**config.mk**
```make
export PLATFORM = ihp-sg13g2
export DESIGN_NAME = fetch_stage
export DESIGN_NICKNAME = d
export VERILOG_FILES = /design/src/rtl/mips_pkg.sv /design/src/rtl/if_id_register.sv /design/src/rtl/fetch_stage.sv
export SDC_FILE = /design/constraint.sdc
export NUM_CORES = 1
export LEC_CHECK = 0
export BUFFER_PORTS_ARGS = -buffer_cell sg13g2_buf_2
export CORE_ASPECT_RATIO = 1.4
export CORE_MARGIN = 20
export CORE_UTILIZATION = 52
export CTS_BUF_LIST = sg13g2_buf_16
export DETAILED_ROUTE_END_ITERATION = 16
export GPL_ROUTABILITY_DRIVEN = 1
export PLACE_DENSITY_LB_ADDON = 0.05
export SLEW_MARGIN = 15
export SYNTH_ARGS = -nofsm -noshare
export SYNTH_HDL_FRONTEND = slang
export SYNTH_HIERARCHICAL = 1
export SYNTH_SLANG_ARGS = --single-unit
```
**constraint.sdc**
```tcl
create_clock -name Clk -period 3.4 [get_ports Clk]
set_clock_uncertainty 0.15 [all_clocks]
set_input_delay 0.68 -clock Clk [delete_from_list [all_inputs] [get_ports Clk]]
set_output_delay 0.68 -clock Clk [all_outputs]
set_load 0.02 [all_outputs]
```
**src/rtl/mips_pkg.sv**
```systemverilog
// Shared widths, reset/bubble constants and the IF/ID payload type for the MIPS pipeline.
package mips_pkg;

  localparam int unsigned INSTR_W    = 32;
  localparam int unsigned ADDR_W     = 32;
  localparam int unsigned WORD_BYTES = 4;

  localparam logic [ADDR_W-1:0]  RESET_PC  = 32'h0000_0000;
  localparam logic [INSTR_W-1:0] NOP_INSTR = 32'h0000_0000;  // sll $0,$0,0

  typedef logic [INSTR_W-1:0] instr_t;
  typedef logic [ADDR_W-1:0]  addr_t;

  // One IF/ID pipeline entry
  typedef struct packed {
    instr_t instr;
    addr_t  pc_plus4;
    logic   valid;
  } if_id_t;

endpackage : mips_pkg

```
**src/rtl/if_id_register.sv**
```systemverilog
// IF/ID pipeline register with stall-hold and flush-to-bubble controls.
module if_id_register
  import mips_pkg::*;
#(
  parameter instr_t NOP = mips_pkg::NOP_INSTR
) (
  input  logic   clk,
  input  logic   rst_n,
  input  logic   stall,
  input  logic   flush,
  input  if_id_t fetch_in,
  output if_id_t if_id_out
);

  if_id_t if_id_q;
  if_id_t if_id_d;

  // Flush beats stall; an invalid fetch is captured as a bubble but keeps its PC+4
  always_comb begin
    if_id_d = if_id_q;
    if (flush) begin
      if_id_d.instr    = NOP;
      if_id_d.pc_plus4 = '0;
      if_id_d.valid    = 1'b0;
    end else if (!stall) begin
      if_id_d.instr    = fetch_in.valid ? fetch_in.instr : NOP;
      if_id_d.pc_plus4 = fetch_in.pc_plus4;
      if_id_d.valid    = fetch_in.valid;
    end
  end

  // Register with synchronous active-low reset
  always_ff @(posedge clk) begin
    if (!rst_n) begin
      if_id_q.instr    <= NOP;
      if_id_q.pc_plus4 <= '0;
      if_id_q.valid    <= 1'b0;
    end else begin
      if_id_q <= if_id_d;
    end
  end

  assign if_id_out = if_id_q;

endmodule : if_id_register

```
**src/rtl/fetch_stage.sv**
```systemverilog
// Instruction fetch: PC, redirect/stall control, range and alignment checks, fetch counter.
module fetch_stage #(
  parameter logic [31:0] RESET_PC         = mips_pkg::RESET_PC,
  parameter logic [31:0] NOP_INSTR        = mips_pkg::NOP_INSTR,
  parameter int unsigned IMEM_DEPTH_WORDS = 1024
) (
  input  logic        Clk,
  input  logic        Reset,
  input  logic        StallIF,
  input  logic        RedirectValid,
  input  logic [31:0] RedirectTarget,
  input  logic [31:0] InstructionIn,
  output logic [31:0] PCOut,
  output logic [31:0] InstructionID,
  output logic [31:0] PCPlus4ID,
  output logic        ValidID,
  output logic        MisalignedError,
  output logic        RangeError,
  output logic [31:0] FetchCount
);

  import mips_pkg::*;

  // One past the last fetchable byte; 33 bits so large depths cannot overflow
  localparam logic [32:0] IMEM_LIMIT = 33'(IMEM_DEPTH_WORDS) * 33'(WORD_BYTES);
  localparam logic [31:0] CNT_MAX    = 32'hFFFF_FFFF;

  addr_t       pc_q, pc_d;
  logic        mis_err_q, mis_err_d;
  logic        rng_err_q, rng_err_d;
  logic [31:0] fetch_cnt_q, fetch_cnt_d;

  addr_t       pc_plus4_c;
  logic        in_range_c;
  if_id_t      fetch_in_c;
  if_id_t      if_id_c;

  // Sequential PC address and the in-range test on the current PC
  always_comb begin
    pc_plus4_c = pc_q + 32'(WORD_BYTES);
    in_range_c = ({1'b0, pc_q} < IMEM_LIMIT);
  end

  // Next PC, sticky error flags and saturating fetch counter; redirect outranks stall
  always_comb begin
    pc_d        = pc_q;
    mis_err_d   = mis_err_q;
    rng_err_d   = rng_err_q;
    fetch_cnt_d = fetch_cnt_q;
    if (RedirectValid) begin
      pc_d = {RedirectTarget[31:2], 2'b00};
      if (RedirectTarget[1:0] != 2'b00) begin
        mis_err_d = 1'b1;
      end
    end else if (!StallIF) begin
      pc_d = pc_plus4_c;
      if (in_range_c) begin
        if (fetch_cnt_q != CNT_MAX) begin
          fetch_cnt_d = fetch_cnt_q + 32'd1;
        end
      end else begin
        rng_err_d = 1'b1;
      end
    end
  end

  // PC, flags and counter registers with synchronous active-low reset
  always_ff @(posedge Clk) begin
    if (!Reset) begin
      pc_q        <= RESET_PC;
      mis_err_q   <= 1'b0;
      rng_err_q   <= 1'b0;
      fetch_cnt_q <= '0;
    end else begin
      pc_q        <= pc_d;
      mis_err_q   <= mis_err_d;
      rng_err_q   <= rng_err_d;
      fetch_cnt_q <= fetch_cnt_d;
    end
  end

  // Payload offered to IF/ID this cycle
  always_comb begin
    fetch_in_c.instr    = InstructionIn;
    fetch_in_c.pc_plus4 = pc_plus4_c;
    fetch_in_c.valid    = in_range_c;
  end

  if_id_register #(
    .NOP (NOP_INSTR)
  ) u_if_id (
    .clk       (Clk),
    .rst_n     (Reset),
    .stall     (StallIF),
    .flush     (RedirectValid),
    .fetch_in  (fetch_in_c),
    .if_id_out (if_id_c)
  );

  assign PCOut           = pc_q;
  assign InstructionID   = if_id_c.instr;
  assign PCPlus4ID       = if_id_c.pc_plus4;
  assign ValidID         = if_id_c.valid;
  assign MisalignedError = mis_err_q;
  assign RangeError      = rng_err_q;
  assign FetchCount      = fetch_cnt_q;

endmodule : fetch_stage

```
# == Word-level counts from Yosys, hierarchy flattened ==
# Cells that the tools add are included.
# word_totals
ff_bits,131
input_bits,68
out_inout_bits,131
# classes
addsub,2
order_cmp,1
n_eq_ne,2
n_mux,3
n_bitwise,4
n_reduce_logical,5
# op_table
op,count
32-bit two-way mux,3
"32-bit by 1-bit adder with 32-bit output, second input constant",1
"32-bit by 3-bit adder with 32-bit output, second input constant",1
"32-bit by 13-bit less-than comparator with 1-bit output, second input constant",1
"32-bit != test, second input constant",1
1-bit NOT,4
4-bit AND reduction,1
3-bit AND reduction,1
"2-bit by 1-bit != test with 1-bit output, second input constant",1
2-bit AND reduction,1
2-bit nonzero test,1
2-bit OR reduction,1

# == Depth between registers and ports, before layout ==
# Gate-level depths: netlist (run 1).
# depth
depth_word,3
ltp_mapped,11
ltp_nobuf,7

# == Hierarchy ==
# The synthesis (run 1) kept the hierarchy.
# by_module_without_submodules
mod,instances,cells_each,area_per_inst_um2,seq_area_each_um2
fetch_stage,1,526,7843.7,3135.3
if_id_register,1,287,5390.6,3184.3

# == Worst setup path after synthesis (run 1) ==
# Ideal clock, no wire load.
# synth_timing
path_type,input port to flip-flop
from,input port StallIF
to,"register fetch_cnt_q[20], in the netlist FetchCount[20]"
setup_time_ps,122
t_arrival_ps,1690
required_time_ps,3128
setup_slack_ps,1439
cell_stages,8
n_path_buf,3
path_cell_list,buf_1 -> nor2_1 -> nand3_1 -> or4_1 -> buf_2 -> buf_4 -> nor3_1 -> mux2_1
# synth_between
elab_chain_cells,2
# synth_lines
element,line_no,rtl
start: declaration,fetch_stage.sv:9,"input logic StallIF,"
1-bit NOT (no source line),--,
4-bit AND reduction (no source line),--,
end signal: assignment,fetch_stage.sv:78,fetch_cnt_q <= fetch_cnt_d;
end: declaration,fetch_stage.sv:31,"logic [31:0] fetch_cnt_q, fetch_cnt_d;"
# Every way passes these cells.
# A chain may end at the register's enable or synchronous reset.

# == Final worst setup path (run 1) ==
# layout_timing
from,input port StallIF
to,"register fetch_cnt_q[21], in the netlist FetchCount[21]"
# The elaborated chain is that of the path after synthesis.

==> reports/results.tsv, run 1 <==
metric	value	unit
outcome	finished with violations	
violated checks	fanout limit	
Num CTS Buffers	49	
drt pass-1 iters	5	
Tcrit/Tclk final	61.4	%
Post-DRT Antenna Nets	0	
Critical Path Start Type	input port	
largest net degree at the start of global routing	17	
final non-filler cell total	1181	
global-route wire length before repair	43700	um
CTS Sinks	129	
initial antenna violation count	0	
ant diodes	0	
setup bufs post-CTS	0	
initial core utilization	53.2	%
max-cap violation count	0	
post-cts resize count	0	
Layout area overhead	35.1	%
Data required, critical path	3.41	ns
RSZ-0062 raised after global routing	no	
share of cells above drive strength 1	22.5	%
GR Util Metal4	0	%
vias per cell	5.49	
wire per inst	24.3	um
Max rail drop VDD	4.80	mV
actual slew at the worst max-slew pin	0.465	ns
Via Count	6489	
Post-Place Cells	1131	
Rows	49	
Placeable Area	24900	sq um
Initial DRC Count	318	
Final GP Congestion	0.570	
DPL Wire Length	22600	um
Die Wd	175	um
power per cell area	285	nW/um^2
Final Hold Viols	0	
Final Setup Violations	0	
total wire length	28700	um
TritonCTS clock tree	built	
htree depth	5	
post-synthesis cell count	813	
worst skew pair latency	0.28	ns
Slew Viols, Final	0	
final instance area	17900	sq um
die height	229	um
CTS root buf	buf_16	
Max Fclk	479	MHz
vias in the first global route	6422	
WS Path Type	in2reg	
hold crit path type	reg2reg	
Netlist cell types	33	
Mapped Area	13200	sq um
crit end category	register	
Avg Inst Size Synth	16.3	sq um
Slew HR	81.5	%
Finished Core Util	71.8	%
I/O Buffers	196	
Power Total	5.10	mW
GR Layer Usage Metal3	14.5	%
register clock-pin slew on the reported worst setup and hold paths	0.02	ns
Register-to-Register Setup Slack	1.41	ns
Final nets	1250	
GRT overflow	0	
Max Buffers Root-to-Sink	3	
YS warnings	4	
P_leak	563	nW
tapcell count	0	
CP arrival	2.10	ns
setup TNS	0	ns
DRC viols	0	
crit path max fanout	8	
max-fanout violation count	1	
IO Pins	199	
Seq/Total Area, Yosys	47.8	%
grt peak-use layer	Metal2	
hold_buf cts	0	
FF+latch count, synth	129	
Final min period	2.09	ns
die area	40000	sq um
total track usage	9.56	%
Placed Area	15600	sq um
global routing usage on Metal2	25.1	%
[registers in the layout (all words and copies together) (netlist names)]
signal and flops:
FetchCount 32, MisalignedError 1, RangeError 1, PCOut 30, u_if_id/if_id_out 65
[cell type report]
| class | count | area, sq um |
|---|---|---|
| fill | 1163 | 7020 |
| multi-input combinational | 575 | 5920 |
| clock buffer | 49 | 2220 |
| clock inverter | 1 | 5.44 |
| tie | 133 | 965 |
| timing repair buffer | 266 | 2290 |
| inverter | 28 | 152 |
| sequential | 129 | 6320 |
[path summary, 6_finish.rpt]
kind | startpoint | to | cells after the start
worst max-delay path | StallIF | FetchCount[21] | 8
worst min-delay path | MisalignedError | MisalignedError | 2
worst max register to register | PCOut[15] | u_if_id/if_id_out[55] | 7
worst min register to register | MisalignedError | MisalignedError | 2
[worst max-delay path, cell delays in order]
cell and delay [ns]:
buf_2 0.07, buf_1 0.13, nor2_1 0.10, nand3_1 0.21
or4_1 0.35, buf_1 0.19, nor4_1 0.17, mux2_1 0.20
[logic make-up after synthesis]
kind of cell | share of synthesized area, %
simple gates | 25.3
xor+xnor | 6.25
buf+inv | 7.35
flops | 47.8
other cells | 0.165
compound gates | 9.64
mux | 3.56
[synthesized netlist by cell type, drive strengths merged]
library cell | n | share of area [%]
nand4 | 21 | 1.7
tielo | 1 | 0.055
dfrbpq | 129 | 48
or2 | 5 | 0.34
mux2 | 26 | 3.6
or4 | 5 | 0.55
nor3 | 34 | 2.4
tiehi | 2 | 0.11
nand2 | 94 | 5.2
a21oi | 100 | 7.3
a221oi | 1 | 0.11
nand3b | 33 | 3.2
inv | 28 | 1.2
nor2 | 54 | 3.0
nand3 | 16 | 1.1
xnor2 | 39 | 4.3
nor4 | 28 | 2.8
and2 | 22 | 1.5
xor2 | 18 | 2.0
o21ai | 33 | 2.3
and4 | 5 | 0.55
nor2b | 2 | 0.14
or3 | 4 | 0.38
nand2b | 35 | 2.4
buf | 78 | 6.2
[per-stage QoR]
stage                     setup WS [ns]  hold slack, ns
final                              1.31           0.141
after global routing               1.15           0.158
after floorplan                    1.44           0.177
after global placement             1.08           0.131
after CTS                          1.34           0.140
after detailed placement           1.04           0.134
[routing by layer]
layer / vias to the layer above / share of wire, % / wire length, um
Metal1: 3456 / - / -
Metal2: 2928 / 54 / 15500
Metal3: 105 / 44 / 12600
Metal4: 0 / 2.3 / 653
Metal5: - / 0 / 0
[placed cells by master, fill, tap and decap left out, drive strengths merged, types with 5 or more instances in the layout]
cell type and n:
buf 315, dfrbpq 129, tiehi 129, a21oi 100, nand2 94, nor2 54, xnor2 39, nand2b 35
nor3 34, nand3b 33, o21ai 33, inv 29, nor4 28, mux2 26, and2 22, nand4 21
xor2 18, nand3 16, and4 5, or4 5, or2 5
[where the power goes]
| part | switching [mW] | total, mW | internal, mW |
|---|---|---|---|
| clock network | 0.671 | 2.76 | 2.08 |
| logic | 0.130 | 0.219 | 0.0890 |
| registers | 0.0291 | 2.13 | 2.10 |
| total | 0.830 | 5.10 | 4.27 |
Note: power is estimated with default switching activity, not from simulation.
==> run 2, diff against run 1 <==
- ABC_AREA: unset -> 1
- clock period: 3.4 -> 2.2 ns (I/O delays scaled with it)
==> run 2 against run 1 <==
- the run ends with fanout limit, setup timing unresolved
- power grew 56%
- combinational power grew 63%
- area after synthesis shrank 5.7%
- flip-flop and latch count is the same
- critical path type is now reg2reg
- via count grew 7.1%
- cell count grew 9.6%
==> reports/results.tsv, run 2 <==
metric	value	unit
outcome	finished with violations	
violated checks	fanout limit, setup timing	
hold endpoint	u_if_id/if_id_out[0]	
Critical Path Source	FetchCount[1]	
hold wc startpoint	u_if_id/if_id_out[0]	
Layout area overhead	49.0	%
most frequent cells in the layout	buf_2 (213), buf_1 (164), nand2_1 (157)	
largest net degree at the start of global routing	17	
Max rail drop VDD	17.8	mV
Die Wd	171	um
global-route wire length before repair	49200	um
synth top area cells	dfrbpq_1 (51%), nand2_1 (11%), a21oi_2 (5.9%)	
die height	223	um
final instance area	18600	sq um
fillers	941	
vias in the first global route	7057	
Max Fclk	409	MHz
Final Hold Viols	0	
CTS Sinks	129	
actual slew at the worst max-slew pin	0.316	ns
Tcrit/Tclk final	111	%
worst skew pair latency	0.29	ns
I/O Buffers	196	
crit path max-delay cell type	dfrbpq_2	
Register-to-Register Path Depth	22	
max-cap violation count	0	
register clock-pin slew on the reported worst setup and hold paths	0.02	ns
htree depth	5	
YS warnings	4	
Worst R2R Start	FetchCount[1]	
Final GP Congestion	0.552	
Critical Path Start Type	register	
FF+latch count, synth	129	
CP arrival	2.45	ns
count leader, synth	nand2_1	
IO Pins	199	
CP most frequent cell	nand2_2	
Final Setup Violations	48	
post-synth top area share	50.6	%
Post-DRT Antenna Nets	0	
max-fanout violation count	1	
cell family contributing the most delay on the critical path	simple AND/OR/NAND/NOR gates	
hold depth	2	
Data required, critical path	2.21	ns
DPL Wire Length	23900	um
hold_buf cts	0	
Register-to-Register Setup Slack	-0.25	ns
GRT overflow	0	
hold crit path type	reg2reg	
crit end category	register	
post-place setup slack	-0.286	ns
most common cell after layout, fill and taps aside	buf_2	
Max Buffers Root-to-Sink	3	
share of cells above drive strength 1	31.1	%
Final WS setup	-0.246	ns
Num CTS Buffers	49	
ant diodes	0	
multi-input logic area	5430	sq um
dominant cell type by area after synthesis	dfrbpq_1	
Avg Inst Size Synth	16.0	sq um
Final min period	2.45	ns
Initial DRC Count	451	
Worst path max stage delay	0.18	ns
commonest register cell after synthesis	dfrbpq_1	
initial core utilization	53.8	%
Netlist cell types	31	
Power Total	7.94	mW
Slew HR	87.4	%
CP Cell Sequence	nand2_2 -> nor2_2 -> nand2_2 -> nor2_2 -> nand2_2 -> nor2_2 -> nand3_1 -> buf_4 -> nor2_2 -> nand2_2 -> nor4_2 -> nand4_1 -> nor3_2 -> nand4_1 -> nor3_2 -> nand3_1 -> nand2_2 -> buf_2 -> buf_8 -> buf_8 -> nand2_1 -> a21oi_2	
worst r2r dst	FetchCount[9]	
vias per cell	5.37	
WS Path Type	reg2reg	
total track usage	11.3	%
CTS root buf	buf_16	
Mapped Area	12500	sq um
Seq/Total Area, Yosys	50.6	%
DRC viols	0	
Via Count	6950	
setup TNS	-8.53	ns
top cells by count, synth	nand2_1 (189), dfrbpq_1 (129), a21oi_1 (77), nand3_1 (59), a21oi_2 (51)	
Final nets	1360	
Storage cell area	6330	sq um
tapcell count	0	
drt pass-1 iters	4	
max reg flops	65	
Rows	47	
post-synthesis cell count	780	
power per cell area	427	nW/um^2
RSZ-0062 raised after global routing	yes	
wire per inst	24.9	um
TritonCTS clock tree	built	
worst path bufs/invs	4	
die area	38200	sq um
Placeable Area	23200	sq um
Slew Viols, Final	0	
total wire length	32200	um
P_leak	442	nW
crit path max fanout	4	
Placed Area	15700	sq um
initial antenna violation count	0	
-- run 2: cell types whose count changed in the layout (fill, tap and decap cells not counted), moves of 24 or more --
cell | before | now
buf_1 | 69 | 164
nand2_1 | 94 | 157
a21oi_2 | 10 | 64
nand3_1 | 16 | 59
nand2_2 | 0 | 37
nand3b_1 | 33 | 0
nor3_1 | 32 | 2
a22oi_1 | 0 | 29
nand2b_1 | 34 | 5
nor2_1 | 53 | 24
a21oi_1 | 90 | 64
mux2_1 | 26 | 0
o21ai_1 | 33 | 9
-- run 2: logic make-up after synthesis --
| kind of cell | count (synthesis) | synth area share (%) |
|---|---|---|
| xor gates and xnor gates | 36 | 4.19 |
| buffers and inverters | 105 | 7.83 |
| AOI/OAI and AO/OA | 169 | 15.0 |
| other | 3 | 0.174 |
| and+or+nand+nor | 338 | 22.2 |
| DFF | 129 | 50.6 |
-- run 2: final cells by class --
type                            instances  area share, %
Sequential cell                       129           34.0
Clock inverter                          4          0.117
Clock buffer                           49           12.0
Timing Repair Buffer                  388           18.1
Tie cell                              133           5.19
Inverter                               48           1.44
Multi-Input combinational cell        543           29.2
-- run 2: worst max-delay path by stage --
stage | to | slack, ns | cells past startpoint
detailed placement | FetchCount[20] | -0.29 | 20
global route | FetchCount[9] | -0.43 | 22
floorplan | u_if_id/if_id_out[30] | -0.38 | 14
finish | FetchCount[9] | -0.25 | 22
global placement | FetchCount[27] | -0.20 | 18
CTS | FetchCount[5] | -0.12 | 22
-- run 2: power by group --
part,total (mW),switching (mW),internal [mW]
registers,3.28,0.0312,3.25
logic,0.357,0.230,0.127
clock network,4.31,1.08,3.22
total,7.94,1.34,6.60
-- run 2: per-stage QoR --
stage | std cells | hold WS [ns] | util, %
floorplan | 910 | 0.172 | -
global placement | 1188 | 0.134 | 67.7
detailed placement | 1188 | 0.138 | 67.7
CTS | 1303 | 0.152 | 79.9
global route | 1294 | 0.170 | 80.2
finish | 1294 | 0.152 | 80.2
-- run 2: what timing repair did --
item                                    in CTS  in global routing
gates resized for setup                     26                 28
setup buffers                               62                 11
endpoints found under the setup margin      42                 68
pin swaps                                   14                 21
-- run 2: worst min-delay path, stage by stage (launching register included) --
cell and delay (ns):
dfrbpq_1 0.17, nand2_1 0.04, a21oi_1 0.06
-- run 2: per-layer routing --
layer   GRT usage (%)  routed length, um  vias to the layer above
Metal3           16.5              13500                      186
Metal4          0.383               1160                        0
Metal2           29.7              17500                     3160
Metal5              0                  0                        -
Metal1              -                  -                     3604
==> run 3, diff against run 2 <==
- CORE_MARGIN: 20 -> unset
==> run 3 against run 2 <==
- the flow still finishes with violations (fanout limit, setup timing)
- worst setup slack got worse by 0.079 ns
- wire length increased by 0.87%
- register-to-register slack worse by 0.08 ns
- die area down 5.1%
- global-route usage up 0.57 points
- via count increased by 1.5%
- largest power group unchanged
- power is essentially flat
- critical path depth is 1 lower
- utilization decreased by 0.25 points
- cell area rose by 1.8%
- critical path type unchanged
- largest cell class unchanged
- clock power is essentially flat
- cell count up 1.0%
==> reports/results.tsv, run 3 (synthesis results as in run 2) <==
metric	value	unit
outcome	finished with violations	
violated checks	fanout limit, setup timing	
global-route wire length before repair	49100	um
Finished Core Util	79.9	%
most frequent cells in the layout	buf_2 (205), buf_1 (177), nand2_1 (151)	
Storage cell area	6330	sq um
DRC viols	0	
Layout area overhead	51.7	%
vias per cell	5.40	
Power Total	7.95	mW
Worst R2R Start	FetchCount[1]	
hold depth	2	
die area	36200	sq um
vias in the first global route	7123	
RSZ-0062 raised after global routing	yes	
Final GP Congestion	0.593	
Max rail drop VDD	7.46	mV
hold endpoint	RangeError	
Slew Viols, Final	0	
power per cell area	420	nW/um^2
Max Buffers Root-to-Sink	3	
Register-to-Register Path Depth	21	
total wire length	32500	um
Tcrit/Tclk final	115	%
share of cells above drive strength 1	32.1	%
largest net degree at the start of global routing	17	
DPL Wire Length	22500	um
Post-DRT Antenna Nets	0	
switching power	1.34	mW
most common cell after layout, fill and taps aside	buf_2	
Slew HR	88.3	%
max reg flops	65	
Placeable Area	23700	sq um
initial core utilization	52.7	%
actual slew at the worst max-slew pin	0.292	ns
Register-to-Register Setup Slack	-0.33	ns
internal power	6.60	mW
Critical Path Start Type	register	
drt pass-1 iters	5	
I/O Buffers	196	
Final Setup Violations	44	
IO Pins	199	
final non-filler cell total	1307	
GRT overflow	0	
P_leak	459	nW
Die Wd	166	um
hold crit path type	reg2reg	
clock share of power	54.1	%
multi-input logic area	5480	sq um
hold_buf cts	0	
Max Fclk	396	MHz
hold wc startpoint	RangeError	
crit end category	register	
total track usage	11.9	%
tapcell count	0	
WS Path Type	reg2reg	
die height	218	um
htree depth	5	
max-fanout violation count	1	
Post-Place Cells	1183	
ant diodes	0	
Data required, critical path	2.21	ns
Rows	48	
CTS root buf	buf_16	
wire per inst	24.8	um
crit path max fanout	6	
switch share	16.9	%
setup TNS	-10.22	ns
Final WS setup	-0.325	ns
register clock-pin slew on the reported worst setup and hold paths	0.02	ns
Placed Area	15700	sq um
worst skew pair latency	0.29	ns
Via Count	7057	
Num CTS Buffers	49	
max-cap violation count	0	
post-place setup slack	-0.299	ns
Reg power frac	41.2	%
CTS Sinks	129	
Final min period	2.53	ns
Initial DRC Count	372	
Final nets	1373	
final instance area	18900	sq um
CP arrival	2.54	ns
combinational power share	4.6	%
fillers	946	
TritonCTS clock tree	built	
initial antenna violation count	0	
WHS	0.132	ns
worst r2r dst	FetchCount[5]	
Final Hold Viols	0	
[run 3: cell count changes in the layout (fill, tap and decap cells not counted), moves of 5 or more]
cell and delta:
nand2_2 +6, buf_8 +5, buf_1 +13, nand2_1 -6, buf_2 -8
[run 3: what timing repair did]
item                       CTS  global route
pin swaps                   26            22
setup endpoints to repair   42            58
setup buffers               75            15
resized for setup           46            37
[run 3: power by group through the flow]
stage          clock, mW  combinational, mW  sequential [mW]
2_1_floorplan          0              0.195             3.32
6_report            4.30              0.369             3.28
3_5_place_dp           0              0.341             3.30
3_3_place_gp           0              0.340             3.29
4_1_cts             4.30              0.356             3.28
5_1_grt             4.43              0.405             3.28
[run 3: cell type report]
class	instances	area share (%)
tie cells	133	5.10
inverters	48	1.43
clock buffers	49	11.7
flip-flops and latches	129	33.4
clock inverters	4	0.115
multi-input cells	543	29.0
repair buffers	401	19.2
[run 3: worst max-delay path by stage]
stage / slack, ns / to / from / cells after the start
after floorplan: -0.38 / u_if_id/if_id_out[30] / PCOut[2] / 14
after global placement: -0.19 / FetchCount[26] / FetchCount[0] / 20
after detailed placement: -0.30 / FetchCount[14] / FetchCount[0] / 20
after CTS: -0.16 / FetchCount[8] / FetchCount[0] / 21
after global routing: -0.47 / FetchCount[5] / FetchCount[0] / 21
final: -0.33 / FetchCount[5] / FetchCount[1] / 21
[run 3: metal layers]
| layer | wire length (um) | global-route usage [%] | vias to the layer above |
|---|---|---|---|
| Metal1 | - | - | 3632 |
| Metal2 | 17400 | 31.2 | 3213 |
| Metal3 | 13700 | 17.5 | 209 |
| Metal4 | 1390 | 0.642 | 3 |
| Metal5 | 21 | 0 | - |
[run 3: critical path, cell delays in order (launching register included)]
cell and delay, ns:
dfrbpq_2 0.19, nand2_2 0.07, nor2_2 0.08, nand2_2 0.07
nor2_2 0.08, nand2_2 0.06, nor2_2 0.06, nand3_1 0.12
nor2_2 0.09, nand2_2 0.06, nor4_2 0.14, nand4_1 0.19
nor3_2 0.13, nand4_1 0.17, nor3_2 0.12, nand3_1 0.16
nand2_2 0.12, buf_8 0.11, buf_8 0.08, nand2b_1 0.07
nand2_2 0.04, nor2_2 0.04
